--- src/rtl/ip_fifo_wr_arb.sv ---
// Round-robin arbiter sharing one ip_fifo write port among N valid/ready requesters.
// Define IP_FIFO_WR_ARB_LOCK_EN to hold a grant for a burst (req_last / MAX_BURST).
module ip_fifo_wr_arb #(
  parameter int N         = 4,
  parameter int WIDTH     = 8,
  parameter int MAX_BURST = 4
) (
  input  logic               clk,
  input  logic               rst_n,
  input  logic [N-1:0]       req_valid,
  input  logic [N*WIDTH-1:0] req_data,
  input  logic [N-1:0]       req_last,
  output logic [N-1:0]       req_ready,
  input  logic               fifo_full,
  output logic               fifo_wr_en,
  output logic [WIDTH-1:0]   fifo_din,
  output logic [N-1:0]       grant,
  output logic               busy
);

  localparam int PW = (N > 1) ? $clog2(N) : 1;

  // Handshake: a beat transfers on a cycle where req_valid[i] & req_ready[i];
  // the same cycle raises fifo_wr_en, and valid must not depend on ready.
  typedef enum logic {ST_IDLE, ST_GRANT} state_t;

  state_t         state_q, state_d;
  logic [N-1:0]   grant_q, grant_d;
  logic [PW-1:0]  rr_ptr_q, rr_ptr_d;

  logic [PW-1:0]  g_idx;
  logic [PW-1:0]  rr_next;
  logic           g_valid;
  logic           release_now;
  logic [N-1:0]   pick_idle;
  logic [N-1:0]   pick_rel;

  // One-hot of the first set mask bit scanning ptr, ptr+1, ... mod N.
  function automatic logic [N-1:0] rr_pick(input logic [PW-1:0] ptr, input logic [N-1:0] mask);
    logic [N-1:0] res;
    logic         found;
    res   = '0;
    found = 1'b0;
    for (int k = 0; k < N; k++) begin
      for (int i = 0; i < N; i++) begin
        if (!found && (i == ((int'(ptr) + k) % N)) && mask[i]) begin
          res[i] = 1'b1;
          found  = 1'b1;
        end
      end
    end
    return res;
  endfunction

  always_comb begin
    fifo_din = '0;
    g_valid  = 1'b0;
    g_idx    = '0;
    for (int i = 0; i < N; i++) begin
      if (grant_q[i]) begin
        fifo_din = req_data[i*WIDTH +: WIDTH];
        g_valid  = req_valid[i];
        g_idx    = PW'(i);
      end
    end
  end

  assign req_ready  = grant_q & {N{~fifo_full}};
  assign fifo_wr_en = g_valid & ~fifo_full;
  assign grant      = grant_q;
  assign busy       = (state_q == ST_GRANT);
  assign rr_next    = (g_idx == PW'(N - 1)) ? '0 : g_idx + 1'b1;
  assign pick_idle  = rr_pick(rr_ptr_q, req_valid);
  // Re-arbitration at release skips the outgoing owner so others go back-to-back.
  assign pick_rel   = rr_pick(rr_next, req_valid & ~grant_q);

`ifdef IP_FIFO_WR_ARB_LOCK_EN
  localparam int BW = $clog2(MAX_BURST) + 1;

  logic [BW-1:0] beat_cnt_q, beat_cnt_d;
  logic          g_last;

  always_comb begin
    g_last = 1'b0;
    for (int i = 0; i < N; i++) begin
      if (grant_q[i]) g_last = req_last[i];
    end
  end

  assign release_now = (fifo_wr_en && (g_last || ((int'(beat_cnt_q) + 1) == MAX_BURST)))
                     || (!g_valid && (beat_cnt_q == '0));

  always_comb begin
    beat_cnt_d = beat_cnt_q;
    if (state_q == ST_IDLE || release_now) begin
      beat_cnt_d = '0;
    end else if (fifo_wr_en) begin
      beat_cnt_d = beat_cnt_q + 1'b1;
    end
  end

  always_ff @(posedge clk or negedge rst_n) begin
    if (!rst_n) beat_cnt_q <= '0;
    else        beat_cnt_q <= beat_cnt_d;
  end
`else
  logic unused_cfg;

  // Single-beat grants: any beat, or an empty granted cycle, ends the grant.
  assign release_now = fifo_wr_en || !g_valid;
  assign unused_cfg  = ^{req_last, (MAX_BURST > 0)};
`endif

  always_comb begin
    state_d  = state_q;
    grant_d  = grant_q;
    rr_ptr_d = rr_ptr_q;
    case (state_q)
      ST_IDLE: begin
        grant_d = '0;
        if (|req_valid) begin
          state_d = ST_GRANT;
          grant_d = pick_idle;
        end
      end
      ST_GRANT: begin
        if (release_now) begin
          rr_ptr_d = rr_next;
          if (|pick_rel) begin
            grant_d = pick_rel;
          end else begin
            grant_d = '0;
            state_d = ST_IDLE;
          end
        end
      end
      default: begin
        state_d = ST_IDLE;
        grant_d = '0;
      end
    endcase
  end

  always_ff @(posedge clk or negedge rst_n) begin
    if (!rst_n) begin
      state_q  <= ST_IDLE;
      grant_q  <= '0;
      rr_ptr_q <= '0;
    end else begin
      state_q  <= state_d;
      grant_q  <= grant_d;
      rr_ptr_q <= rr_ptr_d;
    end
  end

endmodule

--- config.mk ---
export PLATFORM = asap7
export DESIGN_NAME = ip_fifo_wr_arb
export DESIGN_NICKNAME = d
export VERILOG_FILES = /design/src/rtl/ip_fifo_wr_arb.sv
export SDC_FILE = /design/constraint.sdc
export NUM_CORES = 1
export LEC_CHECK = 0
export BUFFER_PORTS_ARGS = -buffer_cell BUFx2_ASAP7_75t_R
export CAP_MARGIN = 20
export CORE_AREA = 0.5 0.5 7.4 5.9
export CORNER = TC
export CTS_BUF_LIST = BUFx8_ASAP7_75t_R
export DETAILED_ROUTE_END_ITERATION = 8
export DIE_AREA = 0 0 7.9 6.4
export PLACE_DENSITY_LB_ADDON = 0.05
export REMOVE_ABC_BUFFERS = 1
export SLEW_MARGIN = 20
export SYNTH_ARGS = -nofsm -noshare
export SYNTH_HDL_FRONTEND = slang
export SYNTH_SLANG_ARGS = --single-unit
--- constraint.sdc ---
# times in ps, capacitances in fF
create_clock -name clk -period 350 [get_ports clk]
set_input_delay 70 -clock clk [delete_from_list [all_inputs] [get_ports clk]]
set_output_delay 70 -clock clk [all_outputs]
set_load 0.5 [all_outputs]
==> summary.md, run 1 <==
| Metric | Value |
|---|---|
| Status | `finished clean` |
| Worst setup SP type | `flip-flop` |
| Reg2reg start | `grant[0]$_DFFE_PN0P_` |
| Syn Inst Count | `148` |
| Power share of the clock group | `10.8%` |
| Via count | `1726` |
| First-pass GRT wire length | `about 700 um` |
| DR vias/cell | `about 7.0` |
| CTS Buf Count | `3` |
| Crit path launch | `grant[2]$_DFFE_PN0P_` |
| Worst EP required | `around 280 ps` |
| WL final | `about 440 um` |
| DRT M2 WL | `149 um` |
| Drt drc | `0` |
| CTS max path bufs | `2` |
| First drt pass iteration count | `4` |
| RSZ-0062 raised after global routing | `no` |
| Pwr dens | `16480 mW/mm^2` |
| CP max FO | `16` |
| Final Setup Violations | `0` |
| Clock transition at path regs | `10 ps` |
| Psw | `158.5 uW` |
| Most frequently used flop master after synthesis | `DFFASRHQNx1` |
| Fin nets | `roughly 250` |
| Overflow left after global routing | `0` |
| Reg power frac | `15.9%` |
| Worst hold path type | `input port to async pin` |
| Top-count cell post-synth | `AND3x1` |
| Die Width | `7.900 um` |
| Leak Pwr | `17.62 nW` |
| M4 wire len | `approximately 53 um` |
| Final min period | `340.6 ps` |
| Placed Area | `approximately 22 sq um` |
| Max rail drop VDD | `between 3000 and 4000 uV` |
| Crit Reg-Reg Endpoint | `grant[2]$_DFFE_PN0P_` |
| Yosys reg bits | `7` |
| Port Buffers | `56` |
| Comb power frac | `73.3%` |
| Register-to-register setup slack | `57 ps` |
| Fin. max-slew vios | `0` |
| CTS hold repair buffers | `0` |
| FMAX | `2.936 GHz` |
| Post-DRT Antenna Nets | `0` |
| Largest net degree at the start of global routing | `20` |
| Worst Clk Skew | `0.9555 ps` |
| Asr flop ratio synth | `100.0%` |
| Tcrit/Tclk final | `97.32%` |
| Root buf cell | `BUFx8` |
| Synth cell count leaders | `15 x AND3x1, 14 x AO21x1, 10 x AND2x2, 10 x NOR2x1, 10 x OA21x2` |
| CTS resizes | `0` |
| Synth Area per Inst | `0.1168 sq um` |
| M3 wire len | `about 210 um` |
| Full die area | `50.56 sq um` |
| Seq/Total Area, Yosys | `15.35%` |
| Data arrival, critical path | `between 200 and 300 ps` |
| Hold Fails Final Rpt | `0` |
| Crit Path Class | `flip-flop to output pin` |
| Crit end category | `output pin` |
| CTS tree | `done` |
| Initial core utilization | `49.15%` |
| Later-pin clock latency in the skew report | `between 40 and 50 ps` |
| Largest cells by area after synthesis | `DFFASRHQNx1 15%, AO31x2 8.1%, AND3x1 7.6%` |
| All-Layer GR Usage | `10.95%` |
| # Max-Cap Violations | `0` |
| Yosys Warn Count | `1` |
| CORE AREA | `~35 sq um` |
| CTS Sinks | `7` |
| Post-Synthesis Cell Area | `17.29 sq um` |
| Yosys cell types | `33` |
| Die H | `6.400 um` |
| Area grow syn2layout | `30.86%` |
| Setup bufs post-CTS | `0` |
| Slew headroom | `70.22%` |
| IO Pins | `61` |
| Switch share | `42.50%` |
| Final Cell Area | `22.63 sq um` |
| Final Power | `372.9 uW` |
| H-Tree Level Count | `1` |
| Routed wire length per instance | `1.780 um` |
| Yosys top cell by area | `DFFASRHQNx1` |
| Row count | `19` |
| Number of global-route vias before repair | `1652` |
| DR iter-0 viols | `16` |
| Top-area cell type share of the netlist area | `~15%` |
| Share of layout cells above drive strength 1 | `51.21%` |
| Worst r2r path cells | `6` |
| Int Pwr | `214.4 uW` |
| Gpl congestion | `about 0.52` |
| Diodes inserted | `0` |
| Worst-margin pin slew | `95.31 ps` |
| Hpwl dp | `336.5 um` |
## cells by family (layout without fill, tap and decap cells)
group / Yosys count / count (layout) / synth area share (%)
AND/OR/NAND/NOR: 59 / 59 / 31.87
AO/OA/AOI/OAI: 56 / 56 / 41.99
buffers and inverters: 25 / 78 / 10.54
other: 1 / 7 / 0.2530
flip-flops: 7 / 7 / 15.35
## final cells by class
type | count | area [sq um]
Clock buffer | 3 | 0.5249
Clock inverter | 1 | 0.05832
Tie cell | 7 | 0.3062
Timing Repair Buffer | 62 | 4.607
Sequential cell | 7 | 2.654
Inverter | 12 | 0.5978
Fill cell | 205 | 12.55
Multi-Input combinational cell | 115 | 12.77
Tap cell | 38 | 1.108
## flip-flops by register name, summed over array words and instances, names as in the netlist
name,cells
busy,1
grant,4
rr_ptr_q,2
## cells in the final DEF (no fill, tap or decap), types with 8 or more instances in the layout
cell,count
BUFx2,56
AND3x1,15
AO21x1,14
NOR2x1,10
AND2x2,10
OA21x2,10
INVx1,9
NAND2x1,8
AO22x1,8
## routing by layer
metal  track usage (%)  part of all wire (%)  up-vias
M7                   0                     0        -
M6                   0                     0        0
M5               3.675                   5.3        0
M4               2.247                    12       43
M3               22.29                    48      155
M2               25.28                    34      873
M1                   -                     -      655
## worst max path at each step
stage,cells past startpoint,slack (ps),endpoint
after global placement,6,60,fifo_din[6]
final,5,9,fifo_din[6]
after CTS,5,13,fifo_din[6]
after global routing,5,4,fifo_din[6]
after floorplan,5,-3,grant[2]$_DFFE_PN0P_
after detailed placement,5,58,fifo_din[6]
## per-stage QoR
step	hold slack (ps)	setup slack (ps)	cells	util (%)	TNS, ps
global route	24.95	3.978	245	64.32	0
finish	24.90	9.389	245	64.32	0
floorplan	48.84	-2.689	141	-	-4.169
CTS	24.82	12.90	245	64.32	0
global placement	68.33	60.25	241	62.66	0
detailed placement	68.90	57.93	241	62.66	0
## power by group through the flow
stage	combinational [mW]	clock [mW]	sequential [mW]
floorplan	0.191	0	0.0675
global placement	0.270	0	0.0586
detailed placement	0.272	0	0.0589
CTS	0.273	0.0406	0.0588
global route	0.285	0.0418	0.0599
finish	0.273	0.0403	0.0591
## worst max-delay path, stage by stage (launching register included)
cell and delay, ps:
DFFASRHQNx1 77, INVx2 36, OR3x1 37, OA211x2 35, AO21x1 22, BUFx2 18
Power figures use the tool's default switching activity.
==> inputs of run 2 (changes only) <==
--- a/config.mk
+++ b/config.mk
@@ -12,7 +12,7 @@
 export CTS_BUF_LIST = BUFx8_ASAP7_75t_R
 export DETAILED_ROUTE_END_ITERATION = 8
 export DIE_AREA = 0 0 7.9 6.4
-export PLACE_DENSITY_LB_ADDON = 0.05
+export PLACE_DENSITY = 0.91
 export REMOVE_ABC_BUFFERS = 1
 export SLEW_MARGIN = 20
 export SYNTH_ARGS = -nofsm -noshare
==> run 2 against run 1 <==
  * Sequential power decreased by 3.9%
  * Highest routed layer unchanged
  * Register-to-register slack improved by 13 ps
  * Largest power group unchanged
  * Count of clock-buffer cells in the layout unchanged
  * Largest cell class unchanged
  * Cell count unchanged
==> summary.md, run 2 (synthesis gave the netlist of run 1 again) <==
| Metric | Value |
|---|---|
| Share of layout cells above drive strength 1 | `50.72% (-0.48 points)` |
| Max rail drop VDD | `3062 uV (-4.7%)` |
| Pwr dens | `16550 mW/mm^2 (+0.40%)` |
| Area grow syn2layout | `31.11%` |
| Final Setup Violations | `0 (unchanged)` |
| Via count | `1729 (+0.17%)` |
| CTS Buf Count | `3 (unchanged)` |
| Data arrival, critical path | `266 ps (-4 ps)` |
| CTS tree | `done` |
| Crit path launch | `grant[2]$_DFFE_PN0P_` |
| Tcrit/Tclk final | `96.12% (-1.2 points)` |
| M3 wire len | `211 um (+0.96%)` |
| DR vias/cell | `7.057 (+0.17%)` |
| Slowest stage delay, CP | `75 ps (-2 ps)` |
| Setup TNS | `0 ps (unchanged)` |
| CP top delay family | `flip-flops` |
| Final Cell Area | `22.67 sq um (+0.19%)` |
| Worst setup SP type | `flip-flop` |
| Fin nets | `251 (unchanged)` |
| Crit end category | `output pin` |
| Reg power frac | `15.2% (-0.7 points)` |
| Overflow left after global routing | `0 (unchanged)` |
| Largest net degree at the start of global routing | `20 (unchanged)` |
| Initial core utilization | `49.15% (unchanged)` |
| Placed Area | `21.96 sq um (-0.40%)` |
| Clock transition at path regs | `11 ps (about the same)` |
| Number of global-route vias before repair | `1665 (+0.79%)` |
| Worst-margin pin slew | `109.2 ps (+13.92 ps)` |
| Comb power frac | `74.1% (+0.8 points)` |
| WL final | `444 um (+1.8%)` |
| Gpl congestion | `0.5170 (-1.0%)` |
| Later-pin clock latency in the skew report | `42 ps (about the same)` |
| Reg2reg start | `grant[1]$_DFFE_PN0P_` |
| H-Tree Level Count | `1 (unchanged)` |
| Hold Fails Final Rpt | `0 (unchanged)` |
| Diodes inserted | `0 (unchanged)` |
| Fin. max-slew vios | `0 (unchanged)` |
| DR iter-0 viols | `36 (+20)` |
| First drt pass iteration count | `3 (-1)` |
| Full die area | `50.56 sq um (unchanged)` |
| CTS Sinks | `7 (unchanged)` |
| Status | `finished clean` |
| Final Power | `375.1 uW (+0.60%)` |
| Power share of the clock group | `10.7% (about the same)` |
| Final min period | `336.4 ps (-4.181 ps)` |
| Routed wire length per instance | `1.812 um (+1.8%)` |
| CTS max path bufs | `2 (unchanged)` |
| Root buf cell | `BUFx8` |
| Most frequent cells in the layout | `56 x BUFx2, 15 x AND3x1, 14 x AO21x1` |
| # Max-Cap Violations | `0 (unchanged)` |
| Switch share | `42.47% (about the same)` |
| RSZ-0062 raised after global routing | `no` |
| Crit-path cells | `INVx2 -> OR3x1 -> OA211x2 -> AO21x1 -> BUFx2` |
| Port Buffers | `56 (unchanged)` |
| Crit Reg-Reg Endpoint | `grant[0]$_DFFE_PN0P_` |
| Crit Path Class | `flip-flop to output pin` |
| CORE AREA | `35.18 sq um (unchanged)` |
| Worst EP required | `280 ps (about the same)` |
| Worst Clk Skew | `1.278 ps (+0.3230 ps)` |
| Worst r2r path cells | `7 (+1)` |
| CP max FO | `16 (unchanged)` |
| Hpwl dp | `339 um (+0.74%)` |
| Die Width | `7.900 um (unchanged)` |
| Worst hold path type | `input port to async pin` |
| Leak Pwr | `17.72 nW (+0.54%)` |
| Die H | `6.400 um (unchanged)` |
| Int Pwr | `215.8 uW (+0.65%)` |
| CTS resizes | `0 (unchanged)` |
| All-Layer GR Usage | `11.29% (+0.34 points)` |
| Levels on crit path | `5 (unchanged)` |
| Slew headroom | `65.87% (-4.4 points)` |
| CP max stage cell | `DFFASRHQNx1` |
| FMAX | `2.972 GHz (+1.2%)` |
| Register-to-register setup slack | `70 ps (+13 ps)` |
| Post-DRT Antenna Nets | `0 (unchanged)` |
| Drt drc | `0 (unchanged)` |
| IO Pins | `61 (unchanged)` |
| CP bufs+invs | `2 (unchanged)` |
| Row count | `19 (unchanged)` |
| Max FFs per register | `4 (unchanged)` |
| M4 wire len | `70 um (+32%)` |
| Most common cell after layout, fill and taps aside | `BUFx2` |
| First-pass GRT wire length | `715 um (+2.6%)` |
| Psw | `159.3 uW (+0.53%)` |
| DRT M2 WL | `144 um (-3.4%)` |
[run 2: worst reg2reg max path: stages, from the launching register on]
cell	delay, ps
DFFASRHQNx1	70
BUFx6f	29
BUFx3	21
NAND2x1	15
AO21x1	21
AND4x2	45
AND3x4	31
AO221x2	30
[run 2: how the worst max path moves through the flow]
stage	end
2_1_floorplan	grant[2]$_DFFE_PN0P_
3_3_place_gp	fifo_din[1]
3_5_place_dp	fifo_din[3]
4_1_cts	fifo_din[6]
5_1_grt	fifo_din[6]
6_report	fifo_din[6]
[run 2: what timing repair did]
action	4_1_cts	5_1_grt
setup buffers	1	0
hold buffers	0	0
setup endpoints to repair	8	0
[run 2: stage by stage]
| step | hold WS [ps] | instances | worst slack (ps) | utilization [%] |
|---|---|---|---|---|
| detailed placement | 69.43 | 240 | 41.68 | 62.41 |
| CTS | 25.43 | 245 | 14.28 | 64.44 |
| global route | 25.88 | 245 | 5.202 | 64.44 |
| floorplan | 48.84 | 141 | -2.689 | - |
| global placement | 69.02 | 240 | 43.55 | 62.41 |
| finish | 24.85 | 245 | 13.57 | 64.44 |
[run 2: area by class of cell]
class,instances,area [sq um]
sequential,7,2.654
clock inverter,1,0.04374
timing repair buffer,62,4.666
inverter,12,0.5978
multi-input combinational,115,12.77
fill,210,12.51
tap,38,1.108
clock buffer,3,0.5249
tie,7,0.3062
[run 2: power by group through the flow]
stage	logic (mW)	clock network, mW	registers (mW)
after CTS	0.277	0.0398	0.0565
after detailed placement	0.270	0	0.0588
after floorplan	0.191	0	0.0675
after global placement	0.267	0	0.0581
final	0.278	0.0402	0.0568
after global routing	0.290	0.0411	0.0576
[run 2: metal layers]
| layer | part of all wire (%) | GRT usage (%) | vias to the layer above |
|---|---|---|---|
| M2 | 32 | 26.23 | 869 |
| M4 | 16 | 3.630 | 34 |
| M3 | 48 | 22.94 | 171 |
| M7 | 0 | 0 | - |
| M1 | - | - | 655 |
| M6 | 0 | 0 | 0 |
| M5 | 3.8 | 2.362 | 0 |
==> inputs of run 3 (changes only) <==
--- a/config.mk
+++ b/config.mk
@@ -5,13 +5,13 @@
 export SDC_FILE = /design/constraint.sdc
 export NUM_CORES = 1
 export LEC_CHECK = 0
-export BUFFER_PORTS_ARGS = -buffer_cell BUFx2_ASAP7_75t_R
+export BUFFER_PORTS_ARGS = -buffer_cell BUFx4_ASAP7_75t_R
 export CAP_MARGIN = 20
-export CORE_AREA = 0.5 0.5 7.4 5.9
+export CORE_AREA = 0.5 0.5 7.2 6.1
 export CORNER = TC
 export CTS_BUF_LIST = BUFx8_ASAP7_75t_R
 export DETAILED_ROUTE_END_ITERATION = 8
-export DIE_AREA = 0 0 7.9 6.4
+export DIE_AREA = 0 0 7.7 6.6
 export PLACE_DENSITY = 0.91
 export REMOVE_ABC_BUFFERS = 1
 export SLEW_MARGIN = 20
==> run 3 against run 2 <==
  * Non-clock buffer count increased by 3
  * First-iteration DRC count increased by 11%
  * Cell area increased by 8.6%
  * Worst setup slack got worse by 0.58 ps
  * Cell count increased by 2.0%
  * Global-route usage decreased by 0.66 points
  * Combinational power increased by 11%
  * Sequential power decreased by 11%
  * Count of clock-buffer cells in the layout unchanged
  * Core utilization increased by 4.2 points
  * Critical path type unchanged
==> summary.md, run 3 (synthesis gave the netlist of run 1 again) <==
| Metric | Value |
|---|---|
| Status | `finished clean` |
| H-Tree Level Count | `1 (unchanged)` |
| Reg2reg start | `grant[3]$_DFFE_PN0P_` |
| First drt pass iteration count | `4 (+1)` |
| Later-pin clock latency in the skew report | `41 ps (about the same)` |
| Fin. max-slew vios | `0 (unchanged)` |
| Leak Pwr | `21.30 nW (+20%)` |
| Worst-margin pin slew | `105.7 ps (-3.545 ps)` |
| Number of global-route vias before repair | `1603 (-3.7%)` |
| CTS tree | `done` |
| Crit Path Class | `flip-flop to output pin` |
| Crit end category | `output pin` |
| Setup Slack @ Placement | `29.46 ps (-12.22 ps)` |
| Crit Reg-Reg Endpoint | `grant[2]$_DFFE_PN0P_` |
| Fin nets | `254 (+1.2%)` |
| CORE AREA | `35.87 sq um (+1.9%)` |
| Hpwl dp | `345.9 um (+2.0%)` |
| CTS Sinks | `7 (unchanged)` |
| Routed wire length per instance | `1.712 um (-5.5%)` |
| DR vias/cell | `6.832 (-3.2%)` |
| CP bufs+invs | `3 (+1)` |
| Initial core utilization | `48.21% (-0.94 points)` |
| Max FFs per register | `4 (unchanged)` |
| DR iter-0 viols | `40 (+11%)` |
| Crit-path cells | `BUFx6f -> INVx3 -> AND2x2 -> AO22x1 -> OA21x2 -> AO21x1 -> BUFx4` |
| CTS Buf Count | `3 (unchanged)` |
| Row count | `20 (+1)` |
| Levels on crit path | `7 (+2)` |
| Slowest stage delay, CP | `57 ps (-18 ps)` |
| WL final | `428 um (-3.6%)` |
| Final min period | `337.0 ps (+0.5804 ps)` |
| CTS max path bufs | `2 (unchanged)` |
| Post-DRT Antenna Nets | `0 (unchanged)` |
| # Max-Cap Violations | `0 (unchanged)` |
| CTS hold repair buffers | `0 (unchanged)` |
| Data arrival, critical path | `267 ps (about the same)` |
| Worst Clk Skew | `0.6756 ps (-0.6028 ps)` |
| Final WS setup | `12.99 ps (-0.5804 ps)` |
| Drt drc | `0 (unchanged)` |
| First-pass GRT wire length | `686 um (-4.1%)` |
| Largest net degree at the start of global routing | `20 (unchanged)` |
| RSZ-0062 raised after global routing | `no` |
| Power share of the clock group | `9.7% (-1.0 points)` |
| Int Pwr | `240.6 uW (+11%)` |
| Most common cell after layout, fill and taps aside | `BUFx4` |
| Port Buffers | `56 (unchanged)` |
| Comb power frac | `77.5% (+3.4 points)` |
| Gpl congestion | `0.5004 (-3.2%)` |
| Diodes inserted | `0 (unchanged)` |
| Root buf cell | `BUFx8` |
| Reg power frac | `12.8% (-2.4 points)` |
| Inst Count DP | `243 (+1.3%)` |
| Worst EP required | `280 ps (about the same)` |
| Final Power | `397.4 uW (+5.9%)` |
| Register-to-register setup slack | `74 ps (+4 ps)` |
| Most frequent cells in the layout | `56 x BUFx4, 15 x AND3x1, 14 x AO21x1` |
| IO Pins | `61 (unchanged)` |
| CP top delay family | `compound AO/OA/AOI/OAI gates` |
| Hold Fails Final Rpt | `0 (unchanged)` |
| Via count | `1708 (-1.2%)` |
| Switch share | `39.45% (-3.0 points)` |
| Psw | `156.8 uW (-1.6%)` |
| Max rail drop VDD | `3805 uV (+24%)` |
| Slew headroom | `66.97% (+1.1 points)` |
| FMAX | `2.967 GHz (-0.17%)` |
| Finished Layout Cells | `250 (+2.0%)` |
| CP max FO | `9 (-7)` |
| Final Setup Violations | `0 (unchanged)` |
| Worst setup SP type | `flip-flop` |
| All-Layer GR Usage | `10.64% (-0.66 points)` |
| Clock transition at path regs | `10 ps (about the same)` |
| Full die area | `50.82 sq um (+0.51%)` |
| Worst r2r path cells | `5 (-2)` |
| Area grow syn2layout | `42.41%` |
| Pwr dens | `16140 mW/mm^2 (-2.5%)` |
| CP max stage cell | `DFFASRHQNx1` |
| Worst hold path type | `input port to async pin` |
| Share of layout cells above drive strength 1 | `51.43% (+0.70 points)` |
| Die H | `6.600 um (+3.1%)` |
| Tcrit/Tclk final | `96.29% (+0.17 points)` |
| Overflow left after global routing | `0 (unchanged)` |
| CTS resizes | `0 (unchanged)` |
| Die Width | `7.700 um (-2.5%)` |
run 3: changes by cell type in the layout (fill, tap and decap cells not counted), sizes merged:
cell	delta
BUF	+3
run 3: routing by layer:
| metal | track usage [%] | vias to the layer above | wire length [um] |
|---|---|---|---|
| M1 | - | 661 | - |
| M2 | 24.22 | 848 | 138 |
| M3 | 21.68 | 148 | 200 |
| M4 | 2.244 | 51 | 56 |
| M5 | 3.626 | 0 | 33 |
| M6 | 0 | 0 | 0 |
| M7 | 0 | - | 0 |
run 3: worst max-delay path by stage:
stage	startpoint	to	slack (ps)
6_report	grant[1]$_DFFE_PN0P_	fifo_din[0]	13
5_1_grt	grant[1]$_DFFE_PN0P_	fifo_din[4]	8
4_1_cts	grant[1]$_DFFE_PN0P_	fifo_din[2]	14
3_5_place_dp	grant[2]$_DFFE_PN0P_	fifo_din[6]	29
3_3_place_gp	grant[2]$_DFFE_PN0P_	fifo_din[6]	31
2_1_floorplan	grant[3]$_DFFE_PN0P_	grant[2]$_DFFE_PN0P_	-3
run 3: power by group through the flow:
stage               registers [mW]  clock network [mW]  logic, mW
global route                0.0513              0.0397      0.320
finish                      0.0508              0.0386      0.308
global placement            0.0553                   0      0.293
CTS                         0.0506              0.0387      0.307
detailed placement          0.0558                   0      0.294
floorplan                   0.0675                   0      0.191
run 3: area by class of cell:
cell class	count	area (sq um)
Clock buffer	3	0.5249
Clock inverter	1	0.04374
Fill cell	193	11.24
Inverter	12	0.5978
Multi-Input combinational cell	115	12.77
Sequential cell	7	2.654
Tap cell	40	1.166
Tie cell	7	0.3062
Timing Repair Buffer	65	6.561
run 3: metrics by stage:
step,TNS (ps),util [%],hold WS (ps),area (sq um)
3_3_place_gp,0,66.18,70.50,23.74
3_5_place_dp,0,66.18,70.71,23.74
5_1_grt,0,68.66,26.47,24.63
6_report,0,68.66,26.45,24.63
2_1_floorplan,-4.169,-,48.84,16.33
4_1_cts,0,68.66,26.59,24.63
run 3: timing repair:
item                       4_1_cts  5_1_grt
hold endpoints to repair         0        0
setup buffers                    3        0
setup endpoints to repair        9        0
